$ cat config.mk
export PLATFORM = ihp-sg13g2
export DESIGN_NAME = usb_crc_engine
export DESIGN_NICKNAME = d
export VERILOG_FILES = /design/src/rtl/usb_pkg.sv /design/src/rtl/usb_crc_step.sv /design/src/rtl/usb_crc_engine.sv
export SDC_FILE = /design/constraint.sdc
export NUM_CORES = 1
export LEC_CHECK = 0
export ABC_AREA = 1
export BUFFER_PORTS_ARGS = -buffer_cell sg13g2_buf_2
export CAP_MARGIN = 20
export CORE_MARGIN = 22
export CORE_UTILIZATION = 45
export CTS_CLUSTER_DIAMETER = 80
export CTS_CLUSTER_SIZE = 7
export DETAILED_ROUTE_END_ITERATION = 10
export PLACE_DENSITY_LB_ADDON = 0.2
export SETUP_SLACK_MARGIN = 0.1
export SLEW_MARGIN = 10
export SYNTH_ARGS = -nofsm -noshare
export SYNTH_HDL_FRONTEND = slang
export SYNTH_SLANG_ARGS = --single-unit
$ cat constraint.sdc
create_clock -name clk -period 0.92 [get_ports clk]
set_input_delay 0 -clock clk [delete_from_list [all_inputs] [get_ports clk]]
set_output_delay 0 -clock clk [all_outputs]
set_load 0.05 [all_outputs]
$ cat src/rtl/usb_pkg.sv
// Shared types and constants for the USB CRC5/CRC16 engine.
package usb_pkg;

    typedef logic [7:0] bus8_t;

    typedef enum logic {
        CRC5  = 1'b0,
        CRC16 = 1'b1
    } crc_mode_t;

    localparam logic [15:0] CRC5_POLY      = 16'h0005;
    localparam logic [15:0] CRC16_POLY     = 16'h8005;
    localparam logic [15:0] CRC5_RESIDUAL  = 16'h000C;
    localparam logic [15:0] CRC16_RESIDUAL = 16'h800D;

    function automatic logic [15:0] crc_mask(crc_mode_t m);
        return (m == CRC16) ? 16'hFFFF : 16'h001F;
    endfunction

    function automatic logic [15:0] crc_poly(crc_mode_t m);
        return (m == CRC16) ? CRC16_POLY : CRC5_POLY;
    endfunction

endpackage

$ cat src/rtl/usb_crc_step.sv
// Folds up to BITS_PER_CLK data bits into the CRC, LSB first,
// skipping any bit whose enable is low.
module usb_crc_step
    import usb_pkg::*;
#(
    parameter int BITS_PER_CLK = 1
) (
    input  logic [15:0]             crc_in,
    input  crc_mode_t               mode,
    input  logic [BITS_PER_CLK-1:0] bits,
    input  logic [BITS_PER_CLK-1:0] en,
    output logic [15:0]             crc_out
);

    logic [15:0] c;
    logic        fb;

    always_comb begin
        c  = crc_in;
        fb = 1'b0;
        for (int i = 0; i < BITS_PER_CLK; i++) begin
            if (en[i]) begin
                fb = bits[i] ^ ((mode == CRC16) ? c[15] : c[4]);
                c  = ({c[14:0], 1'b0} ^ (fb ? crc_poly(mode) : 16'h0))
                     & crc_mask(mode);
            end
        end
        crc_out = c;
    end

endmodule

$ cat src/rtl/usb_crc_engine.sv
// USB CRC5/CRC16 engine, BITS_PER_CLK bits folded per clock.
// Define USB_CRC_CHECK_EN to add the good-residual match output.
module usb_crc_engine
    import usb_pkg::*;
#(
    parameter int BITS_PER_CLK = 1
) (
    input  logic        clk,
    input  logic        rst_n,
    input  logic        init,
    input  logic        mode,
    input  logic [7:0]  data,
    input  logic [2:0]  nbits,
    input  logic        valid,
    output logic        ready,
    output logic        busy,
    output logic [15:0] crc,
`ifdef USB_CRC_CHECK_EN
    output logic        match,
`endif
    output logic [15:0] crc_tx
);

    localparam int          B     = BITS_PER_CLK;
    localparam logic [3:0]  BSTEP = 4'(B);

    crc_mode_t      mode_q;
    logic [15:0]    crc_q;
    logic [15:0]    crc_step;
    bus8_t          shreg;
    logic [3:0]     rem;
    logic [3:0]     n_acc;
    logic [B-1:0]   en;
    logic           last;
    logic           accept;

    assign busy   = (rem != 4'd0);
    assign last   = busy && (rem <= BSTEP);
    assign ready  = !busy || last;
    assign accept = valid && ready;
    assign n_acc  = (nbits == 3'd0) ? 4'd8 : {1'b0, nbits};

    // Only the bits still owed by this byte take part in the step.
    always_comb begin
        en = '0;
        for (int i = 0; i < B; i++) begin
            en[i] = (4'(i) < rem);
        end
    end

    usb_crc_step #(
        .BITS_PER_CLK(B)
    ) u_step (
        .crc_in  (crc_q),
        .mode    (mode_q),
        .bits    (shreg[B-1:0]),
        .en      (en),
        .crc_out (crc_step)
    );

    always_ff @(posedge clk or negedge rst_n) begin
        if (!rst_n) begin
            crc_q  <= crc_mask(CRC5);
            mode_q <= CRC5;
            shreg  <= '0;
            rem    <= '0;
        end else begin
            if (init) begin
                mode_q <= crc_mode_t'(mode);
                crc_q  <= crc_mask(crc_mode_t'(mode));
            end else if (busy) begin
                crc_q <= crc_step;
            end

            // A new byte wins over both the abort and the running shift.
            if (accept) begin
                shreg <= data;
                rem   <= n_acc;
            end else if (init) begin
                rem <= '0;
            end else if (busy) begin
                shreg <= shreg >> B;
                rem   <= rem - (last ? rem : BSTEP);
            end
        end
    end

    assign crc = crc_q;

    always_comb begin
        crc_tx = '0;
        if (mode_q == CRC16) begin
            for (int i = 0; i < 16; i++) begin
                crc_tx[i] = ~crc_q[15-i];
            end
        end else begin
            for (int i = 0; i < 5; i++) begin
                crc_tx[i] = ~crc_q[4-i];
            end
        end
    end

`ifdef USB_CRC_CHECK_EN
    assign match = (mode_q == CRC16) ? (crc_q == CRC16_RESIDUAL)
                                     : (crc_q == CRC5_RESIDUAL);
`endif

endmodule

==> results of run 1 <==
[layout by cell type, fill, tap and decap left out, drive strengths merged]
cell	count
nand2b	1
nand3	3
buf	100
nor2b	1
dfrbpq	29
nand2	37
o21ai	23
xnor2	3
a22oi	8
inv	38
a21oi	15
nand3b	2
nor3	4
nor2	28
dlygate4sd3	12
[cell type report]
class	count	area (sq um)	area share
timing repair buffer	100	1510	0.3291
sequential	29	1426	0.3109
multi-input combinational	125	1265	0.2757
inverter	35	217.7	0.04747
clock buffer	12	152.4	0.03323
clock inverter	3	16.33	0.003560
[state kept, by name, indices dropped and copies added (netlist names)]
register	count
shreg	8
crc	16
rem	4
mode_q	1
[path summary, 6_finish.rpt]
check                         start  slack [ns]  endpoint
setup / recovery             rem[0]       -0.01    crc[5]
hold / removal                 init        0.07    rem[3]
setup reg to reg             rem[0]       -0.01    crc[5]
hold reg to reg            shreg[6]        0.31  shreg[6]
max in group asynchronous     rst_n        0.27    rem[3]
min in group asynchronous     rst_n        0.35    crc[1]
[what timing repair did]
item,4_1_cts,5_1_grt
pin swaps,4,12
hold buffers,12,0
endpoints found under the setup margin,43,44
endpoints found under the hold margin,14,0
gates resized for setup,63,40
setup buffers,12,1
[worst min-delay path: cells and delay by family]
family	cells	cell delay, ns
buffers and inverters	2	0.12
AND/OR/NAND/NOR	1	0.08
AO/OA/AOI/OAI	1	0.05
[power by group through the flow]
| stage | registers [mW] | logic (mW) | clock network [mW] |
|---|---|---|---|
| after floorplan | 2.92 | 1.41 | 0 |
| after global placement | 2.63 | 2.46 | 0 |
| after detailed placement | 2.64 | 2.47 | 0 |
| after CTS | 2.65 | 3.03 | 0.733 |
| after global routing | 2.71 | 3.51 | 0.788 |
| final | 2.66 | 3.29 | 0.722 |
[metal layers]
layer   global-route usage  vias up
Metal4                   0        0
Metal1                   -      857
Metal3             0.08808       20
Metal5                   0        -
Metal2              0.1581      685
[kinds of logic (layout without fill, tap and decap cells)]
logic type	after synthesis	in the layout	share of synthesized area
AND/OR/NAND/NOR	76	76	0.2130
AO/OA/AOI/OAI	46	46	0.1617
buffers and inverters	43	150	0.1029
flip-flops	29	29	0.5069
XOR/XNOR	3	3	0.01554
==> impl_results.md, run 1 <==
* Status: complete, but fails checks
* Failing checks: setup timing
* Top cells by area, synth: dfrbpq_1 51%, nand2_1 9.3%, o21ai_1 7.4%
* CTS clk-pin slew, worst paths at 0.04 ns
* Routability cong. at 0.5321
* Internal power at 4.254 mW
* Final nets at around 320
* CP Max Fanout at 5
* NetSw at 2.418 mW
* FF+latch count, synth at 29
* Final setup fails at 2
* Ratio of cells with drive above 1 in the final layout at 0.4638
* Vias in the first global route at ~1,500
* Total number of vias at 1,562
* Worst slew pin tran at 0.2259 ns
* Synthesized area at roughly 2800 sq um
* Post-route ant nets at 0
* Crit. End Element: flop
* Clock Tree Root: buf_4
* Total wire length at 6687 um
* RSZ-0062 raised after global routing: yes
* Max cap viols at 0
* Power, Total at 6.672 mW
* Max Used Layer: Metal4
* # clock sinks at 29
* Switching share of total power at 0.3624
* Cell taking the most area after synthesis: dfrbpq_1
* Buffers on Ports at 49
* Final HPWL DP at 4590 um
* Ports at 50
* Worst r2r path cells at 7
* CP peak stage delay at 0.19 ns
* WL/cell at 22.00 um
* Metal2 Wirelength at 4004 um
* Synth cell types at 21
* Flop pwr share at 0.399
* Clk network pwr share at 0.108
* Syn_area_per_cell at 14.23 sq um
* Max-fanout violation count at 0
* Fillers at between 200 and 250
* Largest net degree at the start of global routing at 9
* Most common cell in the netlist: nand2_1
* Worst path required time at 1.02 ns
* Remaining global-route overflow at 0
* Vias/cell at 5.138
* Metal3 wire len at 2627 um
* Starting Density at 0.4710
* Final non-filler cell total at ~300
* Comb power frac at 0.493
* Main synth FF type: dfrbpq_1
* Peak supply drop at between 10 and 15 mV
* Die width at 122.9 um
* CP Depth at 7
* Type of the worst setup path: reg2reg
* Worst slew margin at 0.9099
* Arr. time, crit path at slightly above 1 ns
* Setup TNS at -0.01510 ns
* Routed wl Metal4 at ~55 um
* Fin util at 0.7707
* Clock latency on the worst-skew pair at 0.22 ns
* CP bufs+invs at 2
* Most frequent cells after synthesis: 36 x nand2_1, 34 x inv_1, 29 x dfrbpq_1, 26 x nor2_1, 23 x o21ai_1
* Placement Setup Slack at -0.004263 ns
* Placed Cells at around 260
* Syn Inst Count at 197
* Fin crit period at about 0.93 ns
* Cell Chain, Critical Path: nor2_2 > nand3b_1 > nor2_2 > buf_8 > buf_8 > nor2_1 > a21oi_2
* Final period utilization at 1.016
* Die height at 122.9 um
* CP Launch Type: flop
* Final Hold Viols at 0
* Register area share after synthesis at 0.5069
* DRC at 0
* First-pass GRT wire length at 9928 um
* Yosys warning total at 1
* Initial DRC count at 76
* Initial antenna violation count at 0
* Max-slew violation count at 0
* Clock Skew at 0.006360 ns
* H-tree depth at 3
* Total CTS buffers at 9
* Core Area at 5951 sq um
* Worst min-delay path class: in2reg
* Final Hold Slack at 0.07013 ns
* Well Taps at 0
* Lkg Pwr at 138.3 nW
* Final Cell Area at around 4600 sq um
* CTS max path bufs at 2
* Hold Path Stages at 4
* Ant diodes at 0
* Net Count, Synth at around 210
* Placement Cell Area at 3482 sq um
* Achievable Freq at 1.070 GHz
* CTS tree: done
* Row cnt at 20
* Global Route Usage Sum at 0.05930
* CP max stage cell: dfrbpq_2
* Area share of the largest cell type after synthesis at 0.5069
* Area Growth Syn to Fin at 63.62%
* Largest delay share family, worst path: simple AND/OR/NAND/NOR gates
* TritonRoute pass-1 iters at 4
* Setup ws final at -0.01443 ns
* P per Cell Area at approximately 1500 nW/um^2
* Die area at around 15,000 sq um
Power figures use the tool's default switching activity.
==> run 2, diff against run 1 <==
--- a/config.mk
+++ b/config.mk
@@ -10,6 +10,7 @@
 export CAP_MARGIN = 20
 export CORE_MARGIN = 22
 export CORE_UTILIZATION = 45
+export CTS_BUF_LIST = sg13g2_buf_16
 export CTS_CLUSTER_DIAMETER = 80
 export CTS_CLUSTER_SIZE = 7
 export DETAILED_ROUTE_END_ITERATION = 10
==> impl_results.md, run 2 (synthesis gave the netlist of run 1 again) <==
* RSZ-0062 raised after global routing: yes
* Arr. time, crit path at 0.98 ns
* Worst path required time at 0.96 ns
* Status: complete, but fails checks
* Vias/cell at 5.180
* CP Launch Type: flop
* Hold Path Sink: shreg[6]
* Lkg Pwr at about 140 nW
* CP max stage cell: dfrbpq_2
* Area Growth Syn to Fin at 62.01%
* Worst reg2reg path endpoint: crc[15]
* Worst r2r path cells at 8
* Final setup fails at 5
* Internal power at 5.226 mW
* Peak supply drop at 11.71 mV
* Final HPWL DP at 4590 um
* Crit. End Element: flop
* Global Route Usage Sum at 0.05864
* Buffers on Ports at 49
* Fin util at 0.7631
* CP Depth at 8
* Clock latency on the worst-skew pair at 0.16 ns
* Row cnt at 20
* Setup ws final at -0.02064 ns
* Total number of vias at 1,523
* Max cap viols at 0
* Post-route ant nets at 0
* CP bufs+invs at 2
* Final nets at 306
* Leading cell type in the layout, fill and taps excluded: buf_2
* Routability cong. at 0.5321
* Final Hold Viols at 0
* Total CTS buffers at 9
* # clock sinks at 29
* Placed Cells at roughly 260
* CTS clk-pin slew, worst paths at ~0.020 ns
* Switching share of total power at 0.3291
* Core Area at between 5000 and 6000 sq um
* Remaining global-route overflow at 0
* Ports at 50
* Largest net degree at the start of global routing at 9
* DRC at 0
* Worst slew margin at 0.9111
* Hold Path Stages at 3
* Final non-filler cell total at 294
* P per Cell Area at approximately 1700 nW/um^2
* Type of the worst setup path: reg2reg
* Worst slew pin tran at around 0.22 ns
* Most frequent cells in the layout: 46 x buf_2, 38 x inv_1, 28 x nand2_1, 26 x dfrbpq_1, 23 x o21ai_1
* Hold path start: data[6]
* Worst min-delay path class: in2reg
* Max reg flops at 16
* Failing checks: setup timing
* Ant diodes at 0
* CTS tree: done
* Vias in the first global route at 1,523
* WL/cell at between 20 and 25 um
* Ratio of cells with drive above 1 in the final layout at 0.4320
* Power, Total at 7.790 mW
* First-pass GRT wire length at 9856 um
* Cell Chain, Critical Path: nor2_2 > nand3b_1 > nor2_2 > buf_8 > buf_16 > nor2b_2 > nand2_1 > nand2_1
* Fin crit period at 0.9406 ns
* Initial DRC count at 51
* Comb power frac at 0.412
* CTS max path bufs at 2
* Clock Tree Root: buf_16
* Die width at 122.9 um
* Die height at approximately 120 um
* H-tree depth at 3
* # hold bufs at CTS at 0
* NetSw at 2.564 mW
* TritonRoute pass-1 iters at 4
* R2R Setup Slk at -0.02 ns
* Die area at about 15,000 sq um
* Max-fanout violation count at 0
* Well Taps at 0
* Initial antenna violation count at 0
* Clock Skew at 0.002358 ns
* Max-slew violation count at 0
* Final period utilization at 1.022
* Achievable Freq at 1.063 GHz
* Starting Density at 0.4710
* Total wire length at 6601 um
* Flop pwr share at 0.341
* Clk network pwr share at 0.247
* CP Max Fanout at 4
* CP peak stage delay at 0.18 ns
* R2R Path Start: rem[1]
* Largest delay share family, worst path: simple AND/OR/NAND/NOR gates
run 2: cell count changes in the layout (fill, tap and decap cells not counted), sizes merged:
cell	delta
buf	-1
inv	+3
dlygate4sd3	-12
run 2: timing repair:
| action | 4_1_cts | 5_1_grt |
|---|---|---|
| endpoints found under the setup margin | 41 | 39 |
| resized for setup | 37 | 34 |
| pin swaps | 11 | 7 |
| cloned | 0 | 0 |
| setup buffers | 12 | 3 |
run 2: worst register-to-register path: stages (launching register included):
cell and delay (ns):
dfrbpq_2 0.18, nor2_2 0.06, nand3b_1 0.13, nor2_2 0.14, buf_8 0.12, buf_16 0.07, nor2b_2 0.03, nand2_1 0.04
nand2_1 0.05
run 2: power by group through the flow:
stage / clock network [mW] / logic (mW) / registers [mW]
final: 1.93 / 3.21 / 2.65
after global placement: 0 / 2.46 / 2.63
after global routing: 2.01 / 3.43 / 2.70
after detailed placement: 0 / 2.47 / 2.64
after CTS: 1.95 / 2.93 / 2.64
after floorplan: 0 / 1.41 / 2.92
run 2: final cells by class:
class                   count  area, sq um
clock buffers               9        408.2
clock inverters             6        32.66
fillers                   246         1410
inverters                  35        203.2
multi-input cells         125         1232
flip-flops and latches     29         1426
repair buffers             90         1239
run 2: how the worst max path moves through the flow:
stage	from	to	slack, ns
after floorplan	rem[0]	crc[1]	-0.41
after global placement	mode_q	crc[15]	0.02
after detailed placement	rem[0]	crc[15]	-0.004
after CTS	rem[1]	busy	0.02
after global routing	mode_q	crc[15]	-0.07
final	rem[1]	crc[15]	-0.02
run 2: layer usage:
metal	vias to the layer above	track usage	part of all wire	wire, um
Metal1	837	-	-	-
Metal2	654	0.1535	0.58	3829
Metal3	32	0.08923	0.40	2653
Metal4	0	0	0.018	118
Metal5	-	0	0	0
run 2: through the flow:
step | hold WS, ns | cell area (sq um) | worst slack [ns] | TNS [ns]
floorplan | 0.09701 | 2867 | -0.4115 | -10.23
global placement | 0.1748 | 3482 | 0.01547 | 0
detailed placement | 0.1790 | 3482 | -0.004263 | -0.004426
CTS | 0.004727 | 4264 | 0.02206 | 0
global route | 0.009750 | 4541 | -0.06773 | -1.013
finish | 0.01329 | 4541 | -0.02064 | -0.03959
==> run 3, diff against run 2 <==
--- a/config.mk
+++ b/config.mk
@@ -15,7 +15,6 @@
 export CTS_CLUSTER_SIZE = 7
 export DETAILED_ROUTE_END_ITERATION = 10
 export PLACE_DENSITY_LB_ADDON = 0.2
-export SETUP_SLACK_MARGIN = 0.1
 export SLEW_MARGIN = 10
 export SYNTH_ARGS = -nofsm -noshare
 export SYNTH_HDL_FRONTEND = slang
==> impl_results.md, run 3 (synthesis gave the netlist of run 1 again) <==
* Remaining global-route overflow at 0
* R2R Setup Slk at -0.02 ns
* RSZ-0062 raised after global routing: yes
* Achievable Freq at roughly 1.1 GHz
* Crit. Startpoint: rem[1]
* Peak supply drop at 16.24 mV
* H-tree depth at 3
* Well Taps at 0
* Clock Skew at 0.002278 ns
* Die width at between 100 and 150 um
* R2R Path Start: rem[1]
* Placement Setup Slack at -0.004263 ns
* Ports at 50
* WL/cell at 21.15 um
* Status: complete, but fails checks
* Row cnt at 20
* CP Depth at 8
* Largest delay share family, worst path: simple AND/OR/NAND/NOR gates
* Largest net degree at the start of global routing at 9
* Die area at 15,110 sq um
* Final period utilization at 1.016
* Lkg Pwr at 147.8 nW
* Ant diodes at 0
* Initial DRC count at 36
* CTS max path bufs at 2
* CP Max Fanout at 4
* Core Area at 5951 sq um
* Fillers at 289
* Area Growth Syn to Fin at 48.74%
* Final HPWL DP at about 4600 um
* Multi-input logic area at 1188 sq um
* Flop pwr share at 0.360
* Vias/cell at 5.056
* Total CTS buffers at 9
* Hold path start: data[2]
* Global Route Usage Sum at 0.05367
* Total number of vias at 1,446
* Leading cell type in the layout, fill and taps excluded: buf_2
* Placement Cell Area at 3482 sq um
* Storage element area at 1426 sq um
* CP max stage cell: dfrbpq_2
* Clock latency on the worst-skew pair at 0.16 ns
* Internal power at 4.896 mW
* CP bufs+invs at 2
* Setup ws final at -0.01511 ns
* Hold Path Sink: shreg[2]
* Failing checks: setup timing
* Ratio of cells with drive above 1 in the final layout at 0.3846
* Starting Density at 0.4710
* CP peak stage delay at 0.19 ns
* Max-slew violation count at 0
* NetSw at about 2.4 mW
* DRC at 0
* Initial antenna violation count at 0
* TritonRoute pass-1 iters at 4
* Vias in the first global route at about 1,400
* Switching share of total power at 0.3319
* Cell Chain, Critical Path: nor2_2 > nand3b_1 > nor2_2 > buf_8 > buf_8 > nor2b_2 > nand2_1 > nand2_1
* Worst slew margin at 0.9130
* Hold Path Stages at 3
* Arr. time, crit path at 0.97 ns
* Post-route ant nets at 0
* Routability cong. at 0.5321
* Worst reg2reg path endpoint: crc[15]
* # clock sinks at 29
* Max cap viols at 0
* Worst r2r path cells at 8
* CP Launch Type: flop
* Total wire length at 6049 um
* CTS tree: done
* Buffers on Ports at 49
* P per Cell Area at 1758 nW/um^2
* Clock Tree Root: buf_16
* Final setup fails at 8
* Max-fanout violation count at 0
* Die height at approximately 120 um
* Most frequent cells in the layout: 52 x buf_2, 38 x inv_1, 30 x nand2_1, 26 x dfrbpq_1, 23 x o21ai_1
* Clk network pwr share at 0.262
* First-pass GRT wire length at 9028 um
* CTS clk-pin slew, worst paths at 0.02 ns
* Crit. End Element: flop
* Worst path required time at 0.96 ns
* Type of the worst setup path: reg2reg
* Max reg flops at 16
* Final nets at 298
* Comb power frac at 0.378
* Fin crit period at a little over 0.9 ns
* Final Cell Area at 4169 sq um
* Worst min-delay path class: in2reg
* # hold bufs at CTS at 0
* Final Hold Viols at 0
* Worst slew pin tran at 0.2181 ns
-- run 3: cell types whose count changed in the layout (fill, tap and decap cells not counted), moves of 4 or more --
cell     change
nor2_1       +4
a21oi_2      -4
nor2_2       -4
buf_2        +6
buf_8        -7
a21oi_1      +4
buf_16       -4
-- run 3: final cells by class --
type,instances,share of cell area
Multi-Input combinational cell,125,0.2850
Inverter,35,0.04874
Clock inverter,6,0.007833
Timing Repair Buffer,82,0.2185
Sequential cell,29,0.3420
Clock buffer,9,0.09791
-- run 3: timing repair --
action | 4_1_cts | 5_1_grt
setup buffers | 1 | 6
pin swaps | 2 | 14
cloned | 0 | 0
resized for setup | 3 | 28
setup endpoints to repair | 9 | 29
-- run 3: through the flow --
stage | std cells | util | setup TNS, ns | hold slack (ns) | total power [mW]
after detailed placement | 264 | 0.5851 | -0.004426 | 0.1790 | 5.115
after CTS | 280 | 0.6619 | 0 | 0.009031 | 7.090
final | 286 | 0.7006 | -0.03723 | 0.01762 | 7.328
after global routing | 286 | 0.7006 | -1.278 | 0.01743 | 7.670
after floorplan | 197 | - | -10.23 | 0.09701 | 4.322
after global placement | 264 | 0.5851 | 0 | 0.1748 | 5.092
-- run 3: how the worst max path moves through the flow --
stage / slack [ns] / end
2_1_floorplan: -0.41 / crc[1]
3_3_place_gp: 0.02 / crc[15]
3_5_place_dp: -0.004 / crc[15]
4_1_cts: 0.0007 / crc[9]
5_1_grt: -0.07 / rem[0]
6_report: -0.02 / crc[15]
-- run 3: power by group through the flow --
stage,Sequential [mW],Clock (mW),Combinational [mW]
CTS,2.64,1.95,2.51
global route,2.69,2.00,2.98
floorplan,2.92,0,1.41
global placement,2.63,0,2.46
detailed placement,2.64,0,2.47
finish,2.64,1.92,2.77
-- run 3: worst register-to-register path, stage delays in order, from the launching register on --
cell and delay [ns]:
dfrbpq_2 0.19, nor2_2 0.07, nand3b_1 0.15, nor2_2 0.13
buf_8 0.11, buf_8 0.07, nor2b_2 0.03, nand2_1 0.03
nand2_1 0.04
-- run 3: routing by layer --
metal | global-route usage | part of all wire | wire length, um | up-vias
Metal5 | 0 | 0 | 0 | -
Metal4 | 0 | 0.013 | 77 | 0
Metal3 | 0.08231 | 0.41 | 2506 | 27
Metal2 | 0.1396 | 0.57 | 3465 | 599
Metal1 | - | - | - | 820
